## config.mk

```make
export PLATFORM = ihp-sg13g2
export DESIGN_NAME = noc_inject_arbiter
export DESIGN_NICKNAME = d
export VERILOG_FILES = /design/src/rtl/noc_inject_arbiter.sv
export SDC_FILE = /design/constraint.sdc
export NUM_CORES = 1
export LEC_CHECK = 0
export BUFFER_PORTS_ARGS = -buffer_cell sg13g2_buf_2
export CELL_PAD_IN_SITES_DETAIL_PLACEMENT = 1
export CELL_PAD_IN_SITES_GLOBAL_PLACEMENT = 1
export CORE_AREA = 17 17 438 441
export DETAILED_ROUTE_END_ITERATION = 12
export DIE_AREA = 0 0 455 458
export PLACE_DENSITY = 0.61
export SLEW_MARGIN = 20
export SYNTH_ARGS = -nofsm -noshare
export SYNTH_HDL_FRONTEND = slang
export SYNTH_SLANG_ARGS = --single-unit
```

## constraint.sdc

```tcl
create_clock -name clk -period 2.52 [get_ports clk]
set_input_delay 0.126 -clock clk [delete_from_list [all_inputs] [get_ports clk]]
set_output_delay 0.126 -clock clk [all_outputs]
set_load 0.05 [all_outputs]
```

## src/rtl/noc_inject_arbiter.sv

```systemverilog
// Round-robin injection arbiter for the NoC port, with a one-deep registered output
// stage and an outstanding-packet credit counter sized to the return reorder buffer.
module noc_inject_arbiter #(
    parameter int NUM_REQ = 4,
    parameter int DATA_W  = 265,
    parameter int MAX_OUT = 16,
    parameter int CNT_W   = 5
) (
    input  logic                          clk,
    input  logic                          reset_n,
    input  logic [NUM_REQ-1:0]            i_req_valid,
    input  logic [NUM_REQ*DATA_W-1:0]     i_req_data,
    output logic [NUM_REQ-1:0]            o_req_ready,
    output logic                          o_valid,
    output logic [DATA_W-1:0]             o_data,
    input  logic                          i_ready,
    input  logic                          i_ret,
    output logic [CNT_W-1:0]              o_outstanding,
    output logic [$clog2(NUM_REQ)-1:0]    o_grant_id,
    output logic                          o_err
);

    localparam int ID_W = $clog2(NUM_REQ);

    logic              valid_r;
    logic [DATA_W-1:0] data_r;
    logic [CNT_W-1:0]  cnt_r;
    logic [ID_W-1:0]   gid_r;
    logic [ID_W-1:0]   rr_ptr_r;
    logic              err_r;

    logic              arb_en_s;
    logic              found_s;
    logic              accept_s;
    logic [ID_W-1:0]   grant_id_s;
    logic [ID_W-1:0]   rr_next_s;
    logic [NUM_REQ-1:0] grant_s;
    logic [DATA_W-1:0] sel_data_s;

    // Credits are judged on the registered count only, so i_ret never reaches o_req_ready.
    assign arb_en_s = reset_n && (!valid_r || i_ready) && (cnt_r < CNT_W'(MAX_OUT));

    // Round-robin search from rr_ptr_r, ascending with wrap.
    always_comb begin : rr_search
        int idx;
        idx        = 0;
        found_s    = 1'b0;
        grant_id_s = '0;
        for (int i = 0; i < NUM_REQ; i++) begin
            idx = int'(rr_ptr_r) + i;
            if (idx >= NUM_REQ) begin
                idx = idx - NUM_REQ;
            end else begin
                idx = idx;
            end
            if (!found_s && i_req_valid[ID_W'(idx)]) begin
                found_s    = 1'b1;
                grant_id_s = ID_W'(idx);
            end else begin
                found_s    = found_s;
            end
        end
    end

    // One-hot grant and the matching packet mux.
    always_comb begin
        grant_s    = '0;
        sel_data_s = '0;
        for (int k = 0; k < NUM_REQ; k++) begin
            if (grant_id_s == ID_W'(k)) begin
                sel_data_s = i_req_data[k*DATA_W +: DATA_W];
            end else begin
                sel_data_s = sel_data_s;
            end
        end
        if (arb_en_s && found_s) begin
            grant_s[grant_id_s] = 1'b1;
        end else begin
            grant_s = '0;
        end
    end

    assign accept_s  = arb_en_s && found_s;
    assign rr_next_s = (grant_id_s == ID_W'(NUM_REQ - 1)) ? '0 : grant_id_s + ID_W'(1);

    // Output register stage and round-robin pointer.
    always_ff @(posedge clk or negedge reset_n) begin
        if (!reset_n) begin
            valid_r  <= 1'b0;
            data_r   <= '0;
            gid_r    <= '0;
            rr_ptr_r <= '0;
        end else if (accept_s) begin
            valid_r  <= 1'b1;
            data_r   <= sel_data_s;
            gid_r    <= grant_id_s;
            rr_ptr_r <= rr_next_s;
        end else if (i_ready) begin
            valid_r  <= 1'b0;
        end else begin
            valid_r  <= valid_r;
        end
    end

    // Outstanding counter; a return against an empty count is an underflow and sticks in err_r.
    always_ff @(posedge clk or negedge reset_n) begin
        if (!reset_n) begin
            cnt_r <= '0;
            err_r <= 1'b0;
        end else begin
            case ({accept_s, i_ret})
                2'b10: cnt_r <= cnt_r + CNT_W'(1);
                2'b01: begin
                    if (cnt_r == CNT_W'(0)) begin
                        err_r <= 1'b1;
                    end else begin
                        cnt_r <= cnt_r - CNT_W'(1);
                    end
                end
                2'b11: begin
                    if (cnt_r == CNT_W'(0)) begin
                        cnt_r <= CNT_W'(1);
                        err_r <= 1'b1;
                    end else begin
                        cnt_r <= cnt_r;
                    end
                end
                default: cnt_r <= cnt_r;
            endcase
        end
    end

    assign o_req_ready   = grant_s;
    assign o_valid       = valid_r;
    assign o_data        = data_r;
    assign o_outstanding = cnt_r;
    assign o_grant_id    = gid_r;
    assign o_err         = err_r;

endmodule
```

# --- Word level (Yosys, flattened, before mapping) ---
# Index checks and enable logic that the tools add are counted.
classes:
  n_addsub: 10
  order_cmp: 11
  n_eq_ne: 8
  mux: 37
  n_reduce_logical: 19
ops:
  columns: ["operator", "count"]
  rows:
  - ["$mux 265", 4]
  - ["$mux 2", 9]
  - ["$lt 2x4->1 const B", 4]
  - ["$mux 1", 15]
  - ["$pmux 5 s3", 1]
  - ["$mux 5", 2]
  - ["$ge 3x3->1 const B", 3]
  - ["$bmux 1 s2", 4]
  - ["$eq 2x2->1 const B", 4]
  - ["$sub 2x1->2 const B", 4]
  - ["$logic_and 1x1->1", 7]
  - ["$add 2x2->3 const B", 2]
  - ["$add 5x1->5 const B", 1]
  - ["$logic_not 5->1", 1]
  - ["$lt 5x5->1 const B", 1]
  - ["$sub 5x1->5 const B", 1]
  - ["$eq 2x1->1 const B", 2]
  - ["$logic_not 1->1", 4]
  - ["$mux 4", 1]
  - ["$ne 2x2->1 const B", 2]
  - ["$add 2x1->3 const B", 1]
  - ["$ge 2x3->1 const B", 1]
  - ["$lt 2x3->1 const B", 1]
  - ["$reduce_and 3->1", 1]
  - ["9 further kinds", 9]
totals:
  reg_bits: 276
  in_bits: 1068
  output_inout_bits: 278
  word_cells: 91

# --- Longest topological paths before layout ---
# Gate-level depths: netlist of run 1.
depth:
  word_depth: 20
  ltp_mapped: 11
  ltp_nobuf: 5

# --- Worst setup path after synthesis of run 1 ---
# OpenSTA, ideal clock, no wires.
synth_timing:
  kind: "register to output"
  start: "register cnt_r[4], in the netlist o_outstanding[4]"
  end: "output port o_req_ready[0]"
  t_arrival_ps: 1526
  required_time_ps: 2394
  path_slack_ps: 868
  stages_incl_launch_ff: 9
  path_buffers: 5
  path_cell_list: "dfrbpq_1 buf_2 nand2b_2 or3_1 buf_8 buf_16 buf_8 buf_4 nor3_1"
synth_via:
  elab_chain_cells: 4
synth_rtl:
  columns: ["item", "line_no", "rtl"]
  rows:
  - ["start: declaration", "27", "logic [CNT_W-1:0] cnt_r;"]
  - ["start signal: assignment", "112", "2'b10: cnt_r <= cnt_r + CNT_W'(1);"]
  - ["start signal: assignment", "117", "cnt_r <= cnt_r - CNT_W'(1);"]
  - ["start signal: assignment", "125", "cnt_r <= cnt_r;"]
  - ["$lt 5x5->1", "41", "assign arb_en_s = reset_n && (!valid_r || i_ready) && (cnt_r < CNT_W'(MAX_OUT));"]
  - ["$logic_and 1x1->1", "41", null]
  - ["$logic_and 1x1->1", "76", "if (arb_en_s && found_s) begin"]
  - ["$mux 4", "76", null]
  - ["end: declaration", "13", "output logic [NUM_REQ-1:0] o_req_ready,"]
# No other way between the ends.

# --- Final worst setup path of run 1 ---
layout_timing:
  start: "register cnt_r[4], in the netlist o_outstanding[4]"
  end: "register data_r[254], in the netlist o_data[254]"
layout_via:
  elab_chain_cells: 3
layout_rtl:
  columns: ["item", "line_no", "rtl"]
  rows:
  - ["$lt 5x5->1", "41", null]
  - ["$logic_and 1x1->1", "41", null]
  - ["$logic_and 1x1->1", "83", "assign accept_s = arb_en_s && found_s;"]
  - ["end signal: assignment", "95", "data_r <= sel_data_s;"]
  - ["end: declaration", "26", "logic [DATA_W-1:0] data_r;"]
# No other way between the ends.
# A chain may end at the register's enable or synchronous reset.

==> results of run 1 <==
## layout make-up
cell class,count,area (um2),share of cell area [%]
inverter,275,1510,3.00
timing repair buffer,1898,17200,34.2
clock inverter,1,10.9,0.0217
clock buffer,49,2220,4.42
sequential,276,13500,26.9
antenna,2,10.9,0.0217
multi-input combinational,1413,15800,31.4
## stage by stage
| step | setup slack, ns | instances | power, mW |
|---|---|---|---|
| 2_1_floorplan | 0.868 | 2255 | 14.3 |
| 3_3_place_gp | 0.556 | 3818 | 17.6 |
| 3_5_place_dp | 0.520 | 3818 | 17.7 |
| 4_1_cts | 0.284 | 3912 | 22.2 |
| 5_1_grt | 0.0943 | 3914 | 23.2 |
| 6_report | 0.289 | 3914 | 22.2 |
## worst max-delay path: stages, from the launching register on
cell and delay [ns]:
dfrbpq_1 0.26, nand2b_2 0.16, or3_1 0.38, buf_2 0.21
buf_1 0.15, buf_1 0.20, buf_1 0.19, a221oi_1 0.07
dlygate4sd3_1 0.42, a22oi_1 0.07
## layout by cell type (no fill, tap or decap), types with 44 or more instances in the layout
cell | netlist | routed
a21o_1 | 267 | 267
a221oi_1 | 267 | 267
a22oi_1 | 268 | 268
buf_1 | 8 | 416
buf_16 | 16 | 50
buf_2 | 51 | 1403
dfrbpq_1 | 276 | 276
dlygate4sd3_1 | 0 | 44
inv_1 | 271 | 271
nand3_1 | 268 | 268
o21ai_1 | 280 | 280
## registers in the layout (all words and copies together), names as in the netlist
name and flops:
o_outstanding 5, o_grant_id 2, o_valid 1, o_err 1
o_data 265, rr_ptr_r 2
## worst max-delay path by stage
stage / from / endpoint / slack (ns)
floorplan: o_outstanding[4] / o_req_ready[0] / 0.87
global placement: i_req_valid[1] / o_data[248] / 0.56
detailed placement: i_req_valid[1] / o_data[181] / 0.52
CTS: rr_ptr_r[1] / o_data[191] / 0.28
global route: o_outstanding[4] / o_data[254] / 0.09
finish: o_outstanding[4] / o_data[254] / 0.29
## power groups by stage
stage	Combinational, mW	Sequential, mW	Clock (mW)
after CTS	9.51	8.26	4.45
after floorplan	3.99	10.3	0
after detailed placement	9.43	8.28	0
final	9.51	8.25	4.45
after global placement	9.36	8.28	0
after global routing	10.1	8.36	4.65
## what timing repair did
action                                 4_1_cts  5_1_grt
gates resized for setup                      0        0
hold buffers                                44        0
endpoints found under the hold margin       31        0
## layer usage
metal | global-route usage (%) | up-vias | routed length [um]
Metal5 | 0.0210 | - | 217
Metal4 | 0.198 | 21 | 7020
Metal3 | 20.6 | 834 | 96100
Metal2 | 30.3 | 13106 | 109000
Metal1 | - | 12049 | -
## logic make-up (layout without fill, tap and decap cells)
logic type,count (synthesis),count (layout)
other,0,2
buffers and inverters,566,2223
DFF,276,276
and+or+nand+nor,319,319
AOI/OAI and AO/OA,1092,1092
xor gates and xnor gates,2,2
==> results, run 1 <==
- The run finished with clean final reports.
- Of the total power, registers draw 37.2%.
- The startpoint type of the worst setup path is a register.
- After floorplanning, the core was sized to cover 0.176 mm2.
- After Yosys synthesis, and, or, nand and nor cells account for 8.11% of the synthesized area.
- The total global routing overflow is 0.
- The proportion of netlist area held by the largest area contributor is 37.6%.
- The fraction of final layout cells with drive strength greater than 1 is 38.3%.
- The ratio of final minimum period to clock period is 88.5%.
- The die outline height is 458 um.
- Setup repair after global routing left no endpoint under its margin.
- The sequential-to-total area share from yosys stat is 37.6%.
- The type of the worst setup path is reg2reg.
- The number of pins with negative max-slew slack in the final report came to 0.
- The clock tree root buffer cell is buf_16.
- The clock sink total is 276.
- Global routing consumed, over all layers together, 12.5% of the routing resources.
- The number of unique standard cell types used by synthesis is 32.
- Cells fill 28.5% of the core in the end.
- Ranked by total cell area, the synthesized netlist is headed by dfrbpq_1 38%, a221oi_1 11%, a21o_1 9.4%, a22oi_1 8.1%, o21ai_1 7.1%.
- In this run, synthesis produced a sequential element count of 276.
- The maximum ir drop on the vdd rail is 11.3 mV.
- The setup slack on the worst flop-to-flop path is 0.29 ns.
- Summed over all cells, the static leakage comes to 7850 nW.
- The count of nets left with antenna violations after detail routing is 0.
- Counting the buffers created by CTS gives 44.
- The maximum level of the CTS H-tree is 3.
- Data on the critical path arrives at its endpoint at 2.40 ns.
- For this design the ratio of total power to cell area is 442 mW/mm2.
- Derived from the worst setup path, the maximum achievable clock frequency is 448 MHz.
- The proportion of synthesized area in mux cells is 0%.
- The combinational family with the most area after synthesis is compound AO/OA/AOI/OAI gates.
- The cell area after layout is 0.0502 mm2.
- The clock slew at the register clock pins of the worst setup and hold paths is 0.03 ns.
- The die covers 0.208 mm2.
- TritonCTS built the clock tree.
- The clock passes through at most 3 buffers.
- The path type of the worst min-delay path is in2async.
- The maximum number of pins on one net before global-route repair is 9.
- Ranked by instance count, the synthesized netlist is headed by 280 x o21ai_1, 276 x dfrbpq_1, 271 x inv_1, 268 x a22oi_1, 268 x nand3_1.
- The setup TNS is 0 ns.
- The xor-xnor portion of the synthesized cell area is 0.0806%.
- The worst reg2reg path startpoint is o_outstanding[4].
- The number of global-route vias before repair is 27138.
- The count of pins on the block boundary is 1346.
- The worst register-to-register path ends at o_data[254].
- Once the clock tree was built, the setup fixing pass inserted 0 buffers.
- The cell area that synthesis handed to floorplanning was 0.0360 mm2.
- Per report_power, the clock group accounts for 20.0% of the total.
- The number of antenna violations at the first check in global routing is 8.
- At the pin with the least slew margin, the transition time is 0.437 ns.
- The internal power is 13.5 mW.
- The length of the first detailed-routing pass in iterations is 7.
- The number of setup violations in the final report is 0.
- The cell type with the highest aggregate area in the netlist is dfrbpq_1.
- After detailed routing, the average wire length per cell comes to 54.2 um.
- The number of max-fanout violations in the final report is 0.
- The smallest clock period supported by the final layout is computed as 2.23 ns.
- Buffers placed on the I/O ports in this run total 1345.
- The initial core utilization is 20.4%.
- The detail-routed via count per cell is 6.65.
- The required time reported for the critical path endpoint is 2.69 ns.
- The compound-gate portion of the synthesized area is 35.6%.
- The number of vias after detailed routing is 26010.
- The net switching power is 8.71 mW.
- After detailed placement, the total cell area comes to 0.0473 mm2.
- The synthesized net count is 3323.
- The most used standard cell by instance count after synthesis is o21ai_1.
- The total of max-cap violations is 0.
- The post-DP HPWL is 187000 um.
- The average footprint of a synthesized cell is 16.0 um2.
- The largest fanout on the critical path is 8.
- The iteration-0 DRC count of the detailed router is 2057.
- The final routed DRC violation total is 0.
- The routability congestion estimate from global placement is 0.683.
- The number of hold violations in the final report is 0.
- Measured in cells, the most critical reg-to-reg path has a length of 9.
- The total detailed-routing wirelength is 212000 um.
- Hold is met by 0.0773 ns.
- Among all flip-flop cells after synthesis, the most frequent one is dfrbpq_1.
- The final layout contains 4976 nets.
- The insertion delay of the later-clocked pin in the worst-skew pair is 0.29 ns.
- Fill cells in the final layout number 13268.
- The net switching fraction of the power is 39.2%.
- The die extent in x is 455 um.
- Compared with the post-synthesis result, the final layout area differs by 39.5%.
- The count of synthesis-stage warnings from yosys is 1.
- The tap cell count is 0.
- The wire length of the first global-routing pass is 275000 um.
- The worst setup path is captured at a register.
- The maximum clock skew at final layout is 0.00679 ns.
- The worst slew margin relative to its limit is 82.6%.
- The number of standard cells after synthesis is 2255.
- In this run the core area contains 111 standard-cell rows.
- The logic gate share of total power is 42.8%.
No activity file was read; power rests on OpenSTA's default activity.
==> inputs of run 2 (changes only) <==
Settings changed: CORE_AREA 17 17 438 441 to 17 17 443 446, DIE_AREA 0 0 455 458 to 0 0 460 463, PLACE_DENSITY 0.61 to 0.6, REMOVE_ABC_BUFFERS from default to 1.
Clock period 2.52 ns to 2.26 ns, I/O delays scaled along.
==> run 2 against run 1 <==
The run now ends with max-fanout violations unresolved. Sequential power rose by 12%. Critical endpoint is now o_data[204]. Flip-flop and latch count did not move. Highest routed layer unchanged. Clock-buffer cell count did not move. Clock power rose by 11%.
==> results, run 2 (synthesis gave the netlist of run 1 again) <==
- The die extent in x is 460 um (was 455 um).
- The row count was 112 (was 111).
- The floorplan die area is 0.213 mm2 (was 0.208 mm2).
- The startpoint type of the worst setup path is a register (unchanged).
- The die outline height is 463 um (was 458 um).
- The detail-routed via count per cell came to 6.59 (was 6.65).
- The transition time of the tightest slew-check pin was 0.448 ns (was 0.437 ns).
- The worst slew margin relative to its limit is 82.1% (was 82.6%).
- The path type of the worst min-delay path is in2reg (was in2async).
- The initial core utilization is 20.0% (was 20.4%).
- The count of pins on the block boundary was 1346 (unchanged).
- The maximum number of pins on one net before global-route repair is 9 (unchanged).
- The final reports fail on max-fanout violations.
- The setup TNS is 0 ns (unchanged).
- The number of antenna violations at the first check in global routing is 15 (was 8).
- Most frequent cells in the layout: 1383 x buf_2, 441 x buf_1, 280 x o21ai_1, 276 x dfrbpq_1, 271 x inv_1 (was 1403 x buf_2, 416 x buf_1, 280 x o21ai_1, 276 x dfrbpq_1, 271 x inv_1).
- The buffer levels on the longest clock path is 3 (unchanged).
- The highest attainable clock frequency is 488 MHz (was 448 MHz).
- The aggregate global-route resource usage is 12.5% (about the same).
- The clock tree root buffer cell is buf_16 (unchanged).
- The tap cell count is 0 (unchanged).
- The total detailed-routing wirelength is 218000 um (was 212000 um).
- The maximum level of the CTS H-tree came to 3 (unchanged).
- The flip-flop count of the largest register, all copies and words added is 265 (unchanged).
- The clock tree from TritonCTS is done (unchanged).
- The number of vias after detailed routing is 26069 (was 26010).
- The length of the first detailed-routing pass in iterations is 5 (was 7).
- The final routed DRC violation total is 0 (unchanged).
- The post-DP HPWL was 194000 um (was 187000 um).
- The total clock buffers created by CTS is 44 (unchanged).
- The static leakage is 8060 nW (was 7850 nW).
- The count of port buffers added during placement is 1345 (unchanged).
- The number of global-route vias before repair came to 27213 (was 27138).
- The number of pins with negative max-slew slack in the final report is 0 (unchanged).
- The total of max-cap violations is 0 (unchanged).
- The largest fanout on the critical path came to 8 (unchanged).
- The type of the worst setup path was reg2reg (unchanged).
- The iteration-0 DRC count of the detailed router is 2332 (was 2057).
- The maximum clock skew at final layout is 0.00658 ns (was 0.00679 ns).
- The core region area is 0.180 mm2 (was 0.176 mm2).
- The area growth from synthesis to layout came to 40.7% (was 39.5%).
- The clock sink total is 276 (unchanged).
- The wire length of the first global-routing pass is 280000 um (was 275000 um).
- The number of hold violations in the final report is 0 (unchanged).
- The type of destination of the critical path is a register (unchanged).
- The fraction of final layout cells with drive strength greater than 1 is 37.3% (was 38.3%).
- The cell area after layout is 0.0507 mm2 (was 0.0502 mm2).
- The routed length per placed instance is 55.2 um (was 54.2 um).
- The ratio of final minimum period to clock period is 90.7% (was 88.5%).
- The power consumption was 24.8 mW (was 22.2 mW).
- The arrival time of the worst setup path is 2.21 ns (was 2.40 ns).
- The clock slew at the register clock pins of the worst setup and hold paths came to 0.03 ns (about the same).
- The number of max-fanout violations in the final report was 1 (was 0).
- The most frequent standard cell in the layout excluding fill and tap cells was buf_2 (unchanged).
- The power density over the cells is 490 mW/mm2 (was 442 mW/mm2).
- The count of nets left with antenna violations after detail routing is 0 (unchanged).
- The number of setup violations in the final report is 0 (unchanged).
- RSZ-0062 raised after global routing: false (unchanged).
- The count of fill cells added during filler insertion was 13572 (was 13268).
- The standard cell area after detailed placement is 0.0471 mm2 (was 0.0473 mm2).
- The total global routing overflow came to 0 (unchanged).
- Outcome: complete, but fails checks (was complete, no violations).
- The insertion delay of the later-clocked pin in the worst-skew pair is 0.29 ns (about the same).
- The maximum ir drop on the vdd rail is 7.50 mV (was 11.3 mV).
- The required time reported for the critical path endpoint is 2.42 ns (was 2.69 ns).
- The routability congestion estimate from global placement is 0.657 (was 0.683).
- The final layout net count came to 5012 (was 4976).
- The post-route minimum period is 2.05 ns (was 2.23 ns).
-- run 2: final cells by class --
cell class | instances | area [um2] | area share [%]
Antenna cell | 5 | 27.2 | 0.0537
Clock buffer | 49 | 2220 | 4.39
Clock inverter | 1 | 10.9 | 0.0215
Inverter | 275 | 1510 | 2.98
Multi-Input combinational cell | 1413 | 15800 | 31.1
Sequential cell | 276 | 13500 | 26.7
Timing Repair Buffer | 1934 | 17600 | 34.8
-- run 2: per-stage QoR --
stage	util, %	instances	hold WS (ns)	setup WS [ns]
global placement	26.1	3815	0.274	0.407
CTS	28.1	3947	0.0000626	0.0254
finish	28.1	3953	0.0672	0.210
detailed placement	26.1	3816	0.287	0.350
floorplan	-	1964	0.186	-5.20
global route	28.1	3951	0.0100	0.0667
-- run 2: critical path, stage by stage, from the launching register on --
cell           delay, ns
dfrbpq_1            0.21
buf_1               0.17
nor2b_1             0.16
o21ai_1             0.09
nor2_2              0.10
buf_8               0.11
buf_1               0.25
buf_2               0.22
a221oi_1            0.12
dlygate4sd3_1       0.42
a22oi_1             0.07
-- run 2: repair_timing --
action / in CTS / in global routing
endpoints found under the setup margin: 0 / 11
endpoints found under the hold margin: 51 / 0
resized for setup: 0 / 4
setup buffers: 0 / 1
hold buffers: 81 / 0
-- run 2: worst paths after layout --
kind,from,to,slack (ns),cells past startpoint
max,rr_ptr_r[1],o_data[204],0.21,10
min,i_req_data[598],o_data[68],0.07,3
max reg2reg,rr_ptr_r[1],o_data[204],0.21,10
min reg2reg,o_grant_id[1],o_grant_id[1],0.29,2
max in group asynchronous,reset_n,o_data[205],1.04,6
min in group asynchronous,reset_n,o_data[13],0.26,2
-- run 2: report_power, final --
group          switching (mW)  internal [mW]
Clock                    1.80           3.16
Combinational            7.27           3.36
Sequential              0.727           8.51
Total                    9.80           15.0
-- run 2: metal layers --
metal	routed length, um	vias to the layer above	GRT usage (%)
Metal1	-	12125	-
Metal2	112000	13044	30.6
Metal3	97700	880	20.2
Metal4	8290	20	0.290
Metal5	187	-	0
==> inputs of run 3 (changes only) <==
==> constraint.sdc (replaced) <==
create_clock -name clk -period 2.26 [get_ports clk]
set_input_delay 0.678 -clock clk [delete_from_list [all_inputs] [get_ports clk]]
set_output_delay 0.678 -clock clk [all_outputs]
set_load 0.05 [all_outputs]
==> run 3 against run 2 <==
The run still ends with max-fanout violations unresolved. Register-to-register slack improved by 0.07 ns. Maximum frequency shrank 9.0%. Die area is the same. Clock skew increased by 0.0049 ns. Routed wire length fell by 0.25%. Cell count fell by 1.3%. Utilization decreased by 0.44 points. Critical path depth increased by 2. Final area shrank 1.5%. Setup slack got worse by 0.20 ns. Largest power group unchanged.
==> results, run 3 (synthesis gave the netlist of run 1 again) <==
- The transition time of the tightest slew-check pin came to 0.463 ns (was 0.448 ns).
- The destination of the worst hold path is o_err (was o_data[68]).
- The maximum level of the CTS H-tree came to 3 (unchanged).
- The filler-free cell count of the finished design came to 3901 (was 3953).
- The critical hold path startpoint was o_err (was i_req_data[598]).
- The number of buffers inserted by hold repair at cts is 0 (was 81).
- The fraction of final layout cells with drive strength greater than 1 came to 38.8% (was 37.3%).
- The cell area after layout was 0.0499 mm2 (was 0.0507 mm2).
- The routed length per placed instance is 55.8 um (was 55.2 um).
- The initial core utilization is 20.0% (unchanged).
- The startpoint type of the worst setup path is a primary input (was register).
- The launch point of the critical path is i_req_valid[2] (was rr_ptr_r[1]).
- The iteration-0 DRC count of the detailed router is 2274 (was 2332).
- The aggregate global-route resource usage is 12.5% (about the same).
- The number of max-fanout violations in the final report is 1 (unchanged).
- The length of the first detailed-routing pass in iterations was 5 (unchanged).
- The post-route minimum period is 2.25 ns (was 2.05 ns).
- The count of port buffers added during placement is 1345 (unchanged).
- The flip-flop count of the largest register, all copies and words added is 265 (unchanged).
- The setup slack on the worst flop-to-flop path is 0.28 ns (was 0.21 ns).
- The standard cell area after detailed placement was 0.0474 mm2 (was 0.0471 mm2).
- The clock tree root buffer cell is buf_16 (unchanged).
- The number of pins with negative max-slew slack in the final report is 0 (unchanged).
- The total of max-cap violations is 0 (unchanged).
- The number of cells on the worst reg-to-reg path came to 12 (was 10).
- The final routed DRC violation total is 0 (unchanged).
- The power consumption is 24.8 mW (about the same).
- The type of the worst setup path is in2reg (was reg2reg).
- The routability congestion estimate from global placement is 0.644 (was 0.657).
- The destination of the worst register-to-register timing path is o_data[6] (was o_data[204]).
- The post-layout utilization of the core is 27.7% (was 28.1%).
- Most frequent cells in the layout: 1396 x buf_2, 434 x buf_1, 280 x o21ai_1, 276 x dfrbpq_1, 271 x inv_1 (was 1383 x buf_2, 441 x buf_1, 280 x o21ai_1, 276 x dfrbpq_1, 271 x inv_1).
- The maximum number of pins on one net before global-route repair came to 9 (unchanged).
- The number of vias after detailed routing is 25974 (was 26069).
- The clock share of power is 19.9% (was 20.0%).
- The post-DP HPWL is 194000 um (about the same).
- The type of destination of the critical path is a register (unchanged).
- The area growth from synthesis to layout was 38.5% (was 40.7%).
- The number of cells traversed by the worst hold path is 2 (was 3).
- The total clock buffers created by CTS was 44 (unchanged).
- The number of placed cells counting well taps came to 3838 (was 3816).
- Violated checks: max-fanout violations (unchanged).
- The net switching fraction of the power came to 39.4% (about the same).
- The wire length of the first global-routing pass was 279000 um (was 280000 um).
- The path type of the worst min-delay path is reg2reg (was in2reg).
- The net switching power is 9.77 mW (was 9.80 mW).
- The ratio of final minimum period to clock period is 99.7% (was 90.7%).
- Outcome: complete, but fails checks (unchanged).
- The number of hold violations in the final report is 0 (unchanged).
- The clock sink total came to 276 (unchanged).
- The maximum clock skew at final layout is 0.0115 ns (was 0.00658 ns).
- The number of setup violations in the final report came to 0 (unchanged).
- The insertion delay of the later-clocked pin in the worst-skew pair is 0.29 ns (about the same).
- The arrival time of the worst setup path was 2.38 ns (was 2.21 ns).
- The detail-routed via count per cell came to 6.66 (was 6.59).
- The clock slew at the register clock pins of the worst setup and hold paths is 0.03 ns (about the same).
- RSZ-0062 raised after global routing: false (unchanged).
- The final layout net count is 4958 (was 5012).
- The highest attainable clock frequency was 444 MHz (was 488 MHz).
- The number of antenna violations at the first check in global routing is 15 (unchanged).
- The logic gate share of total power is 42.7% (was 42.8%).
- The die outline height is 463 um (unchanged).
- The count of nets left with antenna violations after detail routing came to 0 (unchanged).
- The row count is 112 (unchanged).
- The die extent in x is 460 um (unchanged).
- The floorplan die area was 0.213 mm2 (unchanged).
- The number of global-route vias before repair is 26756 (was 27213).
- The power density over the cells was 497 mW/mm2 (was 490 mW/mm2).
- The core region area came to 0.180 mm2 (unchanged).
- The most frequent standard cell in the layout excluding fill and tap cells is buf_2 (unchanged).
- The buffer levels on the longest clock path came to 3 (unchanged).
- The register share of total power is 37.3% (was 37.2%).
- The required time reported for the critical path endpoint is 2.39 ns (was 2.42 ns).
- The clock tree from TritonCTS was done (unchanged).
- The worst reg2reg path startpoint is rr_ptr_r[0] (was rr_ptr_r[1]).
- The count of pins on the block boundary is 1346 (unchanged).
- The maximum ir drop on the vdd rail was 11.0 mV (was 7.50 mV).
- The internal power is 15.0 mW (about the same).
- The worst slew margin relative to its limit came to 81.5% (was 82.1%).
- The tap cell count was 0 (unchanged).
- The static leakage came to 8100 nW (was 8060 nW).
- The total detailed-routing wirelength is 218000 um (about the same).
- The worst hold slack came to 0.288 ns (was 0.0672 ns).
- The largest fanout on the critical path is 8 (unchanged).
- The total global routing overflow is 0 (unchanged).
-- run 3: cell count changes in the layout (fill, tap and decap cells not counted), moves of 2 or more --
| cell | previous run | this run |
|---|---|---|
| dlygate4sd3_1 | 81 | 0 |
| buf_2 | 1383 | 1396 |
| buf_8 | 14 | 26 |
| buf_4 | 15 | 23 |
| buf_1 | 441 | 434 |
| antennanp | 5 | 7 |
-- run 3: metal layers --
layer	GRT usage, %	up-vias	wire [um]
Metal1	-	12034	-
Metal4	0.284	24	7950
Metal5	0.0223	-	268
Metal2	30.2	13062	112000
Metal3	20.2	854	98000
-- run 3: what timing repair did --
item                                   4_1_cts  5_1_grt
setup buffers                                5        2
setup endpoints to repair                    4       16
resized for setup                           10        8
pin swaps                                    6        9
endpoints found under the hold margin        0        0
-- run 3: worst max-delay path by stage --
stage | end | slack (ns) | depth (start not counted)
floorplan | o_req_ready[0] | -6.21 | 4
global placement | o_req_ready[3] | -0.36 | 8
detailed placement | o_req_ready[3] | -0.35 | 8
CTS | o_req_ready[3] | 0.0004 | 7
global route | o_req_ready[3] | 0.00003 | 7
finish | o_data[202] | 0.008 | 12
-- run 3: power groups by stage --
stage,combinational [mW],clock [mW],sequential [mW]
after detailed placement,10.6,0,9.28
after CTS,10.6,4.95,9.25
after global placement,10.5,0,9.26
after global routing,11.3,5.15,9.37
final,10.6,4.94,9.25
after floorplan,4.45,0,11.4
-- run 3: final cells by class --
| cell class | count | area [um2] |
|---|---|---|
| clock inverter | 1 | 10.9 |
| fill | 13594 | 130000 |
| clock buffer | 49 | 2220 |
| timing repair buffer | 1880 | 16800 |
| inverter | 275 | 1510 |
| multi-input combinational | 1413 | 15800 |
| sequential | 276 | 13500 |
| antenna | 7 | 38.1 |
-- run 3: critical path, cell delays in order --
cell and delay [ns]:
buf_2 0.09, buf_1 0.12, inv_1 0.06, o21ai_1 0.09
a221oi_1 0.11, buf_1 0.10, buf_1 0.07, buf_2 0.17
buf_1 0.18, buf_1 0.14, a221oi_1 0.43, a22oi_1 0.13
-- run 3: stage by stage --
step	TNS [ns]	setup WS [ns]
after floorplan	-1527.29	-6.21
after global placement	-15.32	-0.362
after detailed placement	-19.61	-0.346
after CTS	0	0.000373
after global routing	0	0.0000286
final	0	0.00752
